## config.mk

```make
export PLATFORM = ihp-sg13g2
export DESIGN_NAME = seq_detect_param_flat
export DESIGN_NICKNAME = d
export VERILOG_FILES = /design/src/rtl/seq_detect_param_if.sv /design/src/rtl/seq_detect_param.sv /design/src/flat_wrapper.sv
export SDC_FILE = /design/constraint.sdc
export NUM_CORES = 1
export LEC_CHECK = 0
export ABC_CLOCK_PERIOD_IN_PS = 1650
export BUFFER_PORTS_ARGS = -buffer_cell sg13g2_buf_2
export CAP_MARGIN = 20
export CORE_MARGIN = 22
export CORE_UTILIZATION = 55
export CTS_BUF_LIST = sg13g2_buf_16
export DETAILED_ROUTE_END_ITERATION = 8
export PLACE_DENSITY_LB_ADDON = 0.25
export SYNTH_ARGS = -nofsm -noshare
export SYNTH_HDL_FRONTEND = slang
export SYNTH_SLANG_ARGS = --single-unit
```

## constraint.sdc

```tcl
create_clock -name clk -period 1.65 [get_ports clk]
set_clock_uncertainty 0.1 [all_clocks]
set_input_delay 0.33 -clock clk [delete_from_list [all_inputs] [get_ports clk]]
set_output_delay 0.33 -clock clk [all_outputs]
set_load 0.02 [all_outputs]
```

## src/rtl/seq_detect_param_if.sv

```systemverilog
// seq_detect_param_if: serial bit stream, run-time config and match outputs of the pattern detector
interface seq_detect_param_if #(
  parameter int PAT_W = 8,
  parameter int CNT_W = 8
);
  localparam int LEN_W = $clog2(PAT_W + 1);
  logic             din;
  logic             din_vld;
  logic [PAT_W-1:0] cfg_pat;
  logic [LEN_W-1:0] cfg_len;
  logic             cfg_ovl;
  logic             cfg_load;
  logic             cnt_clr;
  logic             match;
  logic             armed;
  logic [CNT_W-1:0] match_cnt;
  modport master (output din, din_vld, cfg_pat, cfg_len, cfg_ovl, cfg_load, cnt_clr,
                  input match, armed, match_cnt);
  modport slave  (input din, din_vld, cfg_pat, cfg_len, cfg_ovl, cfg_load, cnt_clr,
                  output match, armed, match_cnt);
endinterface

```

## src/rtl/seq_detect_param.sv

```systemverilog
// seq_detect_param: programmable serial pattern detector with overlap mode and saturating match counter
module seq_detect_param #(
  parameter int               PAT_W   = 8,
  parameter int               CNT_W   = 8,
  parameter logic [PAT_W-1:0] RST_PAT = 8'b0010_1010,
  parameter int               RST_LEN = 6,
  parameter int               RST_OVL = 1
) (
  input logic             clk,
  input logic             rst,
  seq_detect_param_if.slave bus
);
  localparam int LEN_W = $clog2(PAT_W + 1);
  localparam logic [LEN_W-1:0] RST_LEN_C = (RST_LEN > PAT_W) ? LEN_W'(PAT_W) : LEN_W'(RST_LEN);
  logic [PAT_W-1:0] pat_r, hist, hist_nx, mask;
  logic [LEN_W-1:0] len_r, fill, fill_inc, fill_nx;
  logic             ovl_r, hit;
  always_comb begin
    hist_nx  = {hist[PAT_W-2:0], bus.din};
    fill_inc = (fill == len_r) ? fill : fill + 1'b1;
    mask     = '0;
    for (int i = 0; i < PAT_W; i++) mask[i] = (i < int'(len_r));
    // only the low len_r bits of the window take part in the compare
    hit      = bus.din_vld && !bus.cfg_load && (len_r != '0) && (fill_inc == len_r) &&
               (((hist_nx ^ pat_r) & mask) == '0);
    fill_nx  = (hit && !ovl_r) ? '0 : fill_inc;
  end
  always_ff @(posedge clk) begin
    if (rst) begin
      pat_r         <= RST_PAT;
      len_r         <= RST_LEN_C;
      ovl_r         <= 1'(RST_OVL);
      hist          <= '0;
      fill          <= '0;
      bus.match     <= 1'b0;
      bus.armed     <= 1'b0;
      bus.match_cnt <= '0;
    end else begin
      bus.match <= hit;
      if (bus.cfg_load) begin
        pat_r     <= bus.cfg_pat;
        len_r     <= (bus.cfg_len > LEN_W'(PAT_W)) ? LEN_W'(PAT_W) : bus.cfg_len;
        ovl_r     <= bus.cfg_ovl;
        hist      <= '0;
        fill      <= '0;
        bus.armed <= 1'b0;
      end else if (bus.din_vld) begin
        hist      <= hist_nx;
        fill      <= fill_nx;
        bus.armed <= (len_r != '0) && (fill_nx == len_r);
      end
      // clear wins over a coincident hit; the hit still pulses match
      if (bus.cnt_clr) bus.match_cnt <= '0;
      else if (hit && bus.match_cnt != '1) bus.match_cnt <= bus.match_cnt + 1'b1;
    end
  end
endmodule
```

## src/flat_wrapper.sv

```systemverilog
// flat-port wrapper written by rule: the top's interface ports become plain ports
module seq_detect_param_flat 
#(
  parameter int               PAT_W   = 8,
  parameter int               CNT_W   = 8,
  parameter logic [PAT_W-1:0] RST_PAT = 8'b0010_1010,
  parameter int               RST_LEN = 6,
  parameter int               RST_OVL = 1
)
  (clk, rst, bus_din, bus_din_vld, bus_cfg_pat, bus_cfg_len, bus_cfg_ovl, bus_cfg_load, bus_cnt_clr, bus_match, bus_armed, bus_match_cnt);
  seq_detect_param_if #(.PAT_W(PAT_W), .CNT_W(CNT_W)) bus_i ();
  input logic clk;
  input logic rst;
  input wire logic [$bits(bus_i.din)-1:0] bus_din;
  input wire logic [$bits(bus_i.din_vld)-1:0] bus_din_vld;
  input wire logic [$bits(bus_i.cfg_pat)-1:0] bus_cfg_pat;
  input wire logic [$bits(bus_i.cfg_len)-1:0] bus_cfg_len;
  input wire logic [$bits(bus_i.cfg_ovl)-1:0] bus_cfg_ovl;
  input wire logic [$bits(bus_i.cfg_load)-1:0] bus_cfg_load;
  input wire logic [$bits(bus_i.cnt_clr)-1:0] bus_cnt_clr;
  output wire logic [$bits(bus_i.match)-1:0] bus_match;
  output wire logic [$bits(bus_i.armed)-1:0] bus_armed;
  output wire logic [$bits(bus_i.match_cnt)-1:0] bus_match_cnt;
  assign bus_i.din = bus_din;
  assign bus_i.din_vld = bus_din_vld;
  assign bus_i.cfg_pat = bus_cfg_pat;
  assign bus_i.cfg_len = bus_cfg_len;
  assign bus_i.cfg_ovl = bus_cfg_ovl;
  assign bus_i.cfg_load = bus_cfg_load;
  assign bus_i.cnt_clr = bus_cnt_clr;
  assign bus_match = bus_i.match;
  assign bus_armed = bus_i.armed;
  assign bus_match_cnt = bus_i.match_cnt;
  seq_detect_param #(.PAT_W(PAT_W), .CNT_W(CNT_W), .RST_PAT(RST_PAT), .RST_LEN(RST_LEN), .RST_OVL(RST_OVL)) u_core (.clk(clk), .rst(rst), .bus(bus_i));
endmodule
```

## ihp-sg13g2_excerpts/config.mk

```make
# Some lines of ihp-sg13g2/config.mk
# The design's config.mk overrides what is set with ?=.
export DONT_USE_CELLS += \
sg13g2_lgcp_1 \
sg13g2_sighold \
sg13g2_slgcp_1 \
sg13g2_dfrbp_2
export CORE_MARGIN ?= 17.5
export PLACE_DENSITY ?= 0.65
export MIN_ROUTING_LAYER    ?= Metal2
export MAX_ROUTING_LAYER    ?= Metal5
```

## ihp-sg13g2_excerpts/tech.lef

```lef
# Some lines of ihp-sg13g2/lef/sg13g2_tech.lef
LAYER Metal2
  TYPE ROUTING ;
  DIRECTION VERTICAL ;
  PITCH 0.48 ;
  WIDTH 0.20 ;
END Metal2
LAYER Metal3
  TYPE ROUTING ;
  DIRECTION HORIZONTAL ;
  PITCH 0.42 ;
  WIDTH 0.20 ;
END Metal3
LAYER Metal4
  TYPE ROUTING ;
  DIRECTION VERTICAL ;
  PITCH 0.48 ;
  WIDTH 0.20 ;
END Metal4
LAYER Metal5
  TYPE ROUTING ;
  DIRECTION HORIZONTAL ;
  PITCH 0.42 ;
  WIDTH 0.20 ;
END Metal5
# Some lines of ihp-sg13g2/lef/sg13g2_stdcell.lef
SITE CoreSite
  CLASS CORE ;
  SIZE 0.48 BY 3.78 ;
END CoreSite
```

## ihp-sg13g2_excerpts/setRC.tcl

```tcl
# Some lines of ihp-sg13g2/setRC.tcl
# Resistance in kohm and capacitance in pF, per um of wire. Final timing uses extracted values instead.
set_layer_rc -layer Metal2 -resistance 2.53519E-03 -capacitance 1.69121E-04
set_layer_rc -layer Metal3 -resistance 1.54329E-03 -capacitance 1.82832E-04
set_layer_rc -layer Metal4 -resistance 6.31424E-04 -capacitance 1.66454E-04
set_layer_rc -layer Metal5 -resistance 6.84051E-04 -capacitance 8.57431E-05
set_wire_rc -signal -resistance 2.07259E-03 -capacitance 1.73072E-04
set_wire_rc -clock -resistance 2.48603E-03 -capacitance 1.44812E-04
```

## ihp-sg13g2_excerpts/cells.lib

```liberty
/* An excerpt, not the whole library; the values are those that the flow read. It holds, for a
   selection of cell families, the type with the most instances after synthesis. Some cells of the
   worst setup path after synthesis are included. Delay tables are given for some arcs of that path,
   cut to the rows and columns near its slews and loads. Of an arc's conditions, only those that set
   its delay on the path are kept. Everything else is left out. */
/* ihp-sg13g2/lib/sg13g2_stdcell_typ_1p20V_25C.lib */
library (sg13g2_stdcell_typ_1p20V_25C) {
  delay_model : table_lookup;
  capacitive_load_unit (1,pf);
  leakage_power_unit : "1pW";
  time_unit : "1ns";
  voltage_unit : "1V";
  input_threshold_pct_fall : 50;
  input_threshold_pct_rise : 50;
  nom_temperature : 25;
  nom_voltage : 1.2;
  output_threshold_pct_fall : 50;
  output_threshold_pct_rise : 50;
  slew_lower_threshold_pct_fall : 20;
  slew_lower_threshold_pct_rise : 20;
  slew_upper_threshold_pct_fall : 80;
  slew_upper_threshold_pct_rise : 80;
  operating_conditions (sg13g2_stdcell_typ_1p20V_25C) {
    process : 1;
    temperature : 25;
    voltage : 1.2;
  }
  lu_table_template (TIMING_DELAY_7x7ds1) {
    variable_1 : input_net_transition;
    variable_2 : total_output_net_capacitance;
  }
  cell (sg13g2_a21oi_1) {
    area : 9.072;
    cell_leakage_power : 114.477;
    pin (Y) {
      direction : "output";
      function : "!((A1*A2)+B1)";
      max_capacitance : 0.3;
    }
    pin (A1) {
      direction : "input";
      capacitance : 0.00301392;
    }
    pin (A2) {
      direction : "input";
      capacitance : 0.00304949;
    }
    pin (B1) {
      direction : "input";
      capacitance : 0.00287829;
    }
  }
  cell (sg13g2_a221oi_1) {
    area : 14.5152;
    pin (Y) {
      direction : "output";
      function : "!((A1*A2)+(B1*B2)+C1)";
      max_capacitance : 0.3;
      timing () {
        related_pin : "C1";
        timing_sense : negative_unate;
        timing_type : combinational;
        when : "(!A1 * !A2 * B1 * !B2)";
        cell_rise (TIMING_DELAY_7x7ds1) {
          index_1 ("0.0186, 0.0966, 0.174");
          index_2 ("0.001, 0.0234");
          values ( \
            "0.0608354, 0.227885", \
            "0.0892334, 0.26018", \
            "0.109292, 0.292247" \
          );
        }
      }
    }
    pin (A1) {
      direction : "input";
      capacitance : 0.00296655;
    }
    pin (A2) {
      direction : "input";
      capacitance : 0.00300247;
    }
    pin (B1) {
      direction : "input";
      capacitance : 0.00292453;
    }
    pin (B2) {
      direction : "input";
      capacitance : 0.00302059;
    }
    pin (C1) {
      direction : "input";
      capacitance : 0.0028559;
    }
  }
  cell (sg13g2_and4_1) {
    area : 14.5152;
    pin (X) {
      direction : "output";
      function : "(A*B*C*D)";
      max_capacitance : 0.3;
      timing () {
        related_pin : "D";
        timing_sense : positive_unate;
        timing_type : combinational;
        cell_rise (TIMING_DELAY_7x7ds1) {
          index_1 ("0.0186, 0.0966, 0.174, 0.3294");
          index_2 ("0.001, 0.0234, 0.039");
          values ( \
            "0.139669, 0.222515, 0.268042", \
            "0.167619, 0.250848, 0.296248", \
            "0.188147, 0.272422, 0.317811", \
            "0.219707, 0.306693, 0.352879" \
          );
        }
      }
    }
    pin (A) {
      direction : "input";
      capacitance : 0.00236977;
    }
    pin (B) {
      direction : "input";
      capacitance : 0.00249579;
    }
    pin (C) {
      direction : "input";
      capacitance : 0.00249119;
    }
    pin (D) {
      direction : "input";
      capacitance : 0.00249915;
    }
  }
  cell (sg13g2_buf_4) {
    area : 14.5152;
    pin (X) {
      direction : "output";
      function : "A";
      max_capacitance : 1.2;
      timing () {
        related_pin : "A";
        timing_sense : positive_unate;
        timing_type : combinational;
        cell_rise (TIMING_DELAY_7x7ds1) {
          index_1 ("0.0186, 0.0966");
          index_2 ("0.001, 0.0936");
          values ( \
            "0.0708627, 0.146472", \
            "0.112562, 0.189354" \
          );
        }
      }
    }
    pin (A) {
      direction : "input";
      capacitance : 0.00370215;
    }
  }
  cell (sg13g2_dfrbpq_1) {
    area : 48.9888;
    cell_leakage_power : 510.516;
    pin (Q) {
      direction : "output";
      function : "IQ";
      max_capacitance : 0.3;
    }
    pin (CLK) {
      direction : "input";
      capacitance : 0.00276968;
    }
    pin (D) {
      direction : "input";
      capacitance : 0.00141962;
    }
    pin (RESET_B) {
      direction : "input";
      capacitance : 0.00508666;
    }
    ff (IQ,IQN) {
      clear : "RESET_B'";
      clocked_on : "CLK";
      next_state : "D";
    }
  }
  cell (sg13g2_mux2_1) {
    area : 18.144;
    pin (X) {
      direction : "output";
      function : "(!S*A0)+(S*A1)";
      max_capacitance : 0.3;
      timing () {
        related_pin : "S";
        timing_sense : negative_unate;
        timing_type : combinational;
        when : "(A0 * !A1)";
        cell_rise (TIMING_DELAY_7x7ds1) {
          index_1 ("0.0186, 0.0966");
          index_2 ("0.001, 0.0234, 0.039");
          values ( \
            "0.115562, 0.184804, 0.228487", \
            "0.148863, 0.218209, 0.261906" \
          );
        }
      }
    }
    pin (A0) {
      direction : "input";
      capacitance : 0.00278055;
    }
    pin (A1) {
      direction : "input";
      capacitance : 0.00288461;
    }
    pin (S) {
      direction : "input";
      capacitance : 0.00505031;
    }
  }
  cell (sg13g2_nand2_1) {
    area : 7.2576;
    cell_leakage_power : 81.2456;
    pin (Y) {
      direction : "output";
      function : "!(A*B)";
      max_capacitance : 0.3;
    }
    pin (A) {
      direction : "input";
      capacitance : 0.00288593;
    }
    pin (B) {
      direction : "input";
      capacitance : 0.00297812;
    }
  }
  cell (sg13g2_or4_1) {
    area : 14.5152;
    pin (X) {
      direction : "output";
      function : "(A+B+C+D)";
      max_capacitance : 0.3;
      timing () {
        related_pin : "B";
        timing_sense : positive_unate;
        timing_type : combinational;
        cell_fall (TIMING_DELAY_7x7ds1) {
          index_1 ("0.0186, 0.0966");
          index_2 ("0.001, 0.0234, 0.039");
          values ( \
            "0.181325, 0.268258, 0.309495", \
            "0.207851, 0.294941, 0.336359" \
          );
        }
      }
    }
    pin (A) {
      direction : "input";
      capacitance : 0.00258785;
    }
    pin (B) {
      direction : "input";
      capacitance : 0.00249715;
    }
    pin (C) {
      direction : "input";
      capacitance : 0.00246439;
    }
    pin (D) {
      direction : "input";
      capacitance : 0.00238229;
    }
  }
}
```

**After elaboration in Yosys (flattened, before gate mapping)**

Index checks and enable logic that the tools add are counted.

- Add/subtract/negate cells: 2
- $lt $le $gt $ge: 9
- Eq/ne operators: 4
- Bitwise logic cells: 2
- Mux-type cells: 3
- Reduce and logical (&&, ||, !) cells: 13

Operator list:

| cell | number |
|---|---|
| $lt A3 B4 Y1 const A | 4 |
| $eq A4 B4 Y1 | 3 |
| $mux W4 | 3 |
| $add A8 B1 Y8 const B | 1 |
| $and A8 B8 Y8 | 1 |
| $logic_not A8 Y1 | 1 |
| $lt A1 B4 Y1 const A | 2 |
| $lt A2 B4 Y1 const A | 2 |
| $ne A8 B8 Y1 const B | 1 |
| $xor A8 B8 Y8 | 1 |
| $logic_and A1 B1 Y1 | 7 |
| $add A4 B1 Y4 const B | 1 |
| $gt A4 B4 Y1 const B | 1 |
| $reduce_bool A4 Y1 | 1 |
| $reduce_or A2 Y1 | 2 |
| $logic_not A1 Y1 | 2 |

- Input port bits: 19
- Bits in registers: 34
- Logic and storage cells: 41

**Depth between registers and ports, before layout**

- Depth after elaboration: 9
- Mapped depth: 8
- Depth with buffers taken out: 6

**Least setup slack after synthesis**

Ideal clock, no wire load.

- Kind: input -> register
- Start point: in bus_din_vld
- End point: reg, netlist name u_core.bus.match_cnt[2]
- Setup time: 118 ps
- Path slack: 220 ps
- Data required time: 1432 ps
- Arrival: 1212 ps
- Buffers on the path: 1
- Stages on the path: 7
- Cells stage by stage: buf_4 inv_1 a221oi_1 and4_1 nand2_2 or4_1 mux2_1

- Cells in the longest elaborated chain, start to end: 5

Ends and longest elaborated chain:

| what | line | text |
|---|---|---|
| start, declared | flat_wrapper.sv:15 | `input wire logic [$bits(bus_i.din_vld)-1:0] bus_din_vld;` |
| $logic_and A1 B1 Y1 (4 in series) | seq_detect_param.sv:24 | `hit = bus.din_vld && !bus.cfg_load && (len_r != '0) && (fill_inc == len_r) &&` |
| $logic_and A1 B1 Y1 | seq_detect_param.sv:54 | `else if (hit && bus.match_cnt != '1) bus.match_cnt <= bus.match_cnt + 1'b1;` |

No other way between the ends.
A chain may end at the register's enable or synchronous reset.

**Worst setup path after layout**

- Start point: reg u_core.len_r[3]
- End point: reg, netlist name u_core.bus.match_cnt[2]

- Cells in the longest elaborated chain, start to end: 6

Ends and longest elaborated chain:

| what | line | text |
|---|---|---|
| start, declared | seq_detect_param.sv:16 | `logic [LEN_W-1:0] len_r, fill, fill_inc, fill_nx;` |
| start signal, assigned | seq_detect_param.sv:42 | `len_r <= (bus.cfg_len > LEN_W'(PAT_W)) ? LEN_W'(PAT_W) : bus.cfg_len;` |
| parallel branches: the longest is 4 deep, another holds $lt A1 B4 Y1 | n/a |  |
| $logic_and A1 B1 Y1 (*) | seq_detect_param.sv:24 |  |
| $logic_and A1 B1 Y1 (*) | seq_detect_param.sv:54 |  |

Every way passes the cells marked *.

**Cells and area after synthesis, for the excerpt's cell types**

Cells by type:

| cell | number | area (um^2) |
|---|---|---|
| dfrbpq_1 | 34 | 1665.6 |
| nand2_1 | 34 | 246.8 |
| a21oi_1 | 21 | 190.5 |
| mux2_1 | 6 | 108.9 |
| and4_1 | 4 | 58.1 |
| buf_4 | 3 | 43.5 |
| a221oi_1 | 1 | 14.5 |
| or4_1 | 1 | 14.5 |
| other types (25) | 117 | 1206.4 |
| all cells | 221 | 3548.8 |

**Worst setup path after synthesis, arc by arc**

Ideal clock, no wire load.

- Kind: input -> register
- Input arrival: 0.3300 ns

Arcs:

| cell | timing arc | edges | input slew (ns) | fanout | load (pF) | arc delay (ns) | arrival at the output (ns) |
|---|---|---|---|---|---|---|---|
| buf_4 | A to X | rise to rise | 0.0000 | 10 | 0.0298 | 0.0843 | 0.4143 |
| inv_1 | A to Y | rise to fall | 0.0458 | 9 | 0.0256 | 0.0930 | 0.5073 |
| a221oi_1 | C1 to Y | fall to rise | 0.0862 | 1 | 0.0026 | 0.0972 | 0.6046 |
| and4_1 | D to X | rise to rise | 0.1023 | 3 | 0.0113 | 0.2076 | 0.8122 |
| nand2_2 | A to Y | rise to fall | 0.0709 | 3 | 0.0090 | 0.0619 | 0.8740 |
| or4_1 | B to X | fall to fall | 0.0517 | 1 | 0.0050 | 0.2081 | 1.0822 |
| mux2_1 | S to X | fall to rise | 0.0490 | 1 | 0.0014 | 0.1298 | 1.2120 |

- Arrival: 1.2120 ns
- Data required time: 1.4319 ns
- Path slack: 0.2199 ns

==> reports/qor.log <==
INFO  outcome        outcome=complete, no violations
INFO  synth          synth_top_cells_by_count=34 x sg13g2_dfrbpq_1, 34 x sg13g2_nand2_1, 21 x sg13g2_a21oi_1
INFO  setup_path     timing.critical_path.cells=buf_1 > nor3_1 > a221oi_1 > and4_2 > nand2_2 > or4_1 > mux2_1
INFO  worst_hold_path worst_hold_path.endpoint=u_core.bus.armed
INFO  power          ir_worst_vdd=6.817mV
INFO  setup_path     r2r_cells=7
INFO  floorplan      die_height=124.3microns
INFO  sta            setup_total_negative_slack=0ps
INFO  floorplan      core_area=6363squm
INFO  detailed_routing drt_first_pass_iters=4
INFO  setup_path     required=1590ps
INFO  synth          netlist_instances=221
INFO  floorplan      die_area=15,460squm
INFO  detailed_routing avgViaCountPerCell=5.666
INFO  cts            clkLatencyLatePin=160ps
INFO  cts            htree_levels=3
INFO  placement      place.detailed.hpwl=4852microns
INFO  detailed_routing length_of_routed_metal3_wiring=2599microns
INFO  sta            worst-slew-pin-transition=197.9ps
INFO  synth          netlist_top_cells_area=sg13g2_dfrbpq_1 47%, sg13g2_nand2_1 7.0%, sg13g2_a21oi_1 5.4%, sg13g2_xnor2_1 4.5%, sg13g2_mux2_1 3.1%
INFO  cells_and_area filler_cell_count=316
INFO  worst_hold_path min_delay_path_depth=2
INFO  synth          syn-mean-instance-area=16.06squm
INFO  cts            clk_pin_slew=20ps
INFO  sta            number_of_max_fanout_violations_in_the_final_report=0
INFO  detailed_routing route.detailed.drc=0
INFO  setup_path     crit_path_capture_type=flip-flop
INFO  floorplan      floorplan.initialDensity=55.77%
INFO  detailed_routing via_count=1,728
INFO  synth          synth_warnings=1
INFO  global_routing grt-ovfl-total=0
INFO  floorplan      die_width=124.3microns
INFO  floorplan      i_o_pin_cnt=29
INFO  worst_hold_path hold_path_class=reg -> reg
INFO  placement      gp_routability_congestion=0.4900
INFO  floorplan      n_tap_cell=0
INFO  detailed_routing totalWireLength=6384microns
INFO  setup_path     timing.critical_path.buf_inv=1
INFO  setup_path     rr_startpoint=u_core.len_r[3]
INFO  detailed_routing ant_nets=0
INFO  cts            clock_sink_count=34
INFO  sta            final_max_slew_viol_count=0
INFO  worst_hold_path hold_path.startpoint=u_core.bus.armed
INFO  global_routing number_of_global_route_vias_before_repair=1,703
INFO  global_routing grt_antenna_before_repair=0
INFO  setup_path     worst_path_maximum_fanout=6
INFO  cts            root_buffer=sg13g2_buf_16
INFO  cells_and_area finalNetCount=320
INFO  setup_path     timing.setup.critical_path_class=reg -> reg
INFO  detailed_routing average_routed_wire_per_standard_cell=20.93microns
INFO  cells_and_area post_route_cells_drive_above_1_share=14.43%
INFO  setup_path     slowest_delay=240ps
INFO  detailed_routing dr.first_iter.drc_count=95
INFO  synth          synth.cell_area=3549squm
INFO  placement      io_buffers=28
INFO  global_routing groute.usage.overall=6.115%
INFO  cts            ctsHoldBuffers=0
INFO  sta            finalSetupViolCount=0
INFO  power          power-per-cell-area=525.6nW/um^2
INFO  sta            clock.fmax=664.4MHz
INFO  global_routing maximum_number_of_pins_on_one_net_before_global_route_repair=9
INFO  synth          yosysUniqueCellTypes=33
INFO  synth          ys_dominant_reg_cell=sg13g2_dfrbpq_1
INFO  setup_path     crit-reg2reg-capture=u_core.bus.match_cnt[2]
INFO  detailed_routing dr_wl_metal4=245microns
INFO  setup_path     setup.reg_to_reg.worst_slack=140ps
INFO  setup_path     cp_slowest_cell=sg13g2_and4_2
INFO  cells_and_area antennaDiodeCount=0
INFO  detailed_routing routedLengthmetal2=3538microns
INFO  job            timing.max_cap.violations=0
INFO  synth          synth.largest_area_cell=sg13g2_dfrbpq_1
INFO  cts            tritoncts.num_buffers=9
INFO  setup_path     critPathTopFamily=simple AND/OR/NAND/NOR gates
INFO  cts            cts_tree=built
INFO  setup_path     cp-start-kind=flip-flop
INFO  synth          ys_seq_area_share=46.94%
INFO  cells_and_area layout-area-overhead-vs-synth=26.53%
INFO  sta            report.final.hold_viol_count=0
INFO  sta            slew_headroom=92.11%
INFO  synth          synth_seq_cells=34
INFO  sta            unrepaired_setup_endpoints_after_global_routing=false
INFO  global_routing wire_length_of_the_first_global_routing_pass=10,300microns
INFO  cts            cts-root-to-sink-buffers=2
INFO  power          power.leakage=142.3nW
INFO  setup_path     arrival=1450ps
INFO  sta            min_period=1505ps
INFO  sta            fin_crit_sh=91.22%
INFO  synth          synthDominantCellAreaShare=46.94%
INFO  power          post-layout-total-power=2.360mW
INFO  floorplan      fp-row-count=21
[stage by stage]
step                      cells  util (%)  setup slack, ps  area, sq um  hold WS, ps
after floorplan             254         -            219.9         3788        191.5
after global placement      285     62.99            157.7         4008        202.4
after detailed placement    285     62.99            65.48         4008        208.7
after CTS                   300     69.92            51.54         4449        215.6
after global routing        305     70.57            11.24         4491        233.1
final                       305     70.57            144.8         4491        209.1
[cell families (layout without fill, tap and decap cells)]
kind of cell	after synthesis	after routing	share of synthesized area, %
xor+xnor	17	17	6.953
compound gates	42	42	11.65
flops	34	34	46.94
buf+inv	18	69	4.959
simple gates	103	103	26.23
mux	6	6	3.068
other cells	1	34	0.2045
[layout by cell type, fill, tap and decap left out]
master           instances
sg13g2_a22oi_1           5
sg13g2_inv_1            12
sg13g2_nor3_2            1
sg13g2_or3_1             4
sg13g2_nand3b_1          1
sg13g2_nand3_1           5
sg13g2_or4_1             1
sg13g2_buf_2            29
sg13g2_nand2b_1          7
sg13g2_nor2_1           11
sg13g2_xor2_1            6
sg13g2_nand2_2           1
sg13g2_o21ai_1          11
sg13g2_dfrbpq_2          1
sg13g2_a21o_1            2
sg13g2_mux2_1            6
sg13g2_buf_1            19
sg13g2_nor2b_1           2
sg13g2_tiehi            34
sg13g2_and3_1            1
sg13g2_nor4_1            2
sg13g2_nand4_1           9
sg13g2_buf_16            9
sg13g2_a221oi_1          1
sg13g2_and4_1            3
sg13g2_a21oi_1          21
sg13g2_dfrbpq_1         33
sg13g2_xnor2_1          11
sg13g2_nand2_1          34
sg13g2_and2_1            3
sg13g2_or2_1             6
sg13g2_and4_2            1
sg13g2_a21oi_2           2
sg13g2_nor3_1           11
[routing by layer]
layer   GRT usage, %  share of wire, %
Metal2         16.41                55
Metal3         9.001                41
Metal4             0               3.8
Metal5             0                 0
[where the power goes]
part,switching (mW),total (mW),internal (mW)
clock,0.296,1.10,0.801
combinational,0.0691,0.120,0.0511
sequential,0.0139,1.14,1.13
[registers in the layout, indices dropped and copies added (netlist names)]
signal	cells
u_core.ovl_r	1
u_core.pat_r	8
u_core.bus.armed	1
u_core.bus.match_cnt	8
u_core.len_r	4
u_core.hist	7
u_core.fill	4
u_core.bus.match	1
[worst register-to-register path, stage delays in order (launching register included)]
cell,delay (ps)
sg13g2_dfrbpq_1,220
sg13g2_buf_1,150
sg13g2_nor3_1,70
sg13g2_a221oi_1,140
sg13g2_and4_2,240
sg13g2_nand2_2,100
sg13g2_or4_1,240
sg13g2_mux2_1,140
[cell type report]
class / instances / area, sq um / area share (%)
Timing Repair Buffer: 48 / 401.0 / 8.929
Tie cell: 34 / 246.8 / 5.495
Multi-Input combinational cell: 168 / 1702 / 37.90
Clock inverter: 6 / 32.66 / 0.7273
Sequential cell: 34 / 1667 / 37.13
Clock buffer: 9 / 408.2 / 9.091
Inverter: 6 / 32.66 / 0.7273
[what timing repair did]
item                       CTS  global route
setup buffers                0             5
gates resized for setup      0             3
setup endpoints to repair    0             9
[worst max path at each step]
| stage | endpoint | cells after the start | start | slack [ps] |
|---|---|---|---|---|
| global placement | u_core.bus.match_cnt[1] | 7 | u_core.len_r[3] | 160 |
| floorplan | u_core.bus.match_cnt[2] | 7 | bus_din_vld | 220 |
| detailed placement | u_core.bus.match_cnt[3] | 7 | u_core.len_r[3] | 70 |
| global route | u_core.bus.match_cnt[1] | 8 | u_core.len_r[2] | 10 |
| finish | u_core.bus.match_cnt[2] | 7 | u_core.len_r[3] | 140 |
| CTS | u_core.bus.match_cnt[3] | 7 | u_core.len_r[3] | 50 |
Note: power is estimated with default switching activity, not from simulation.
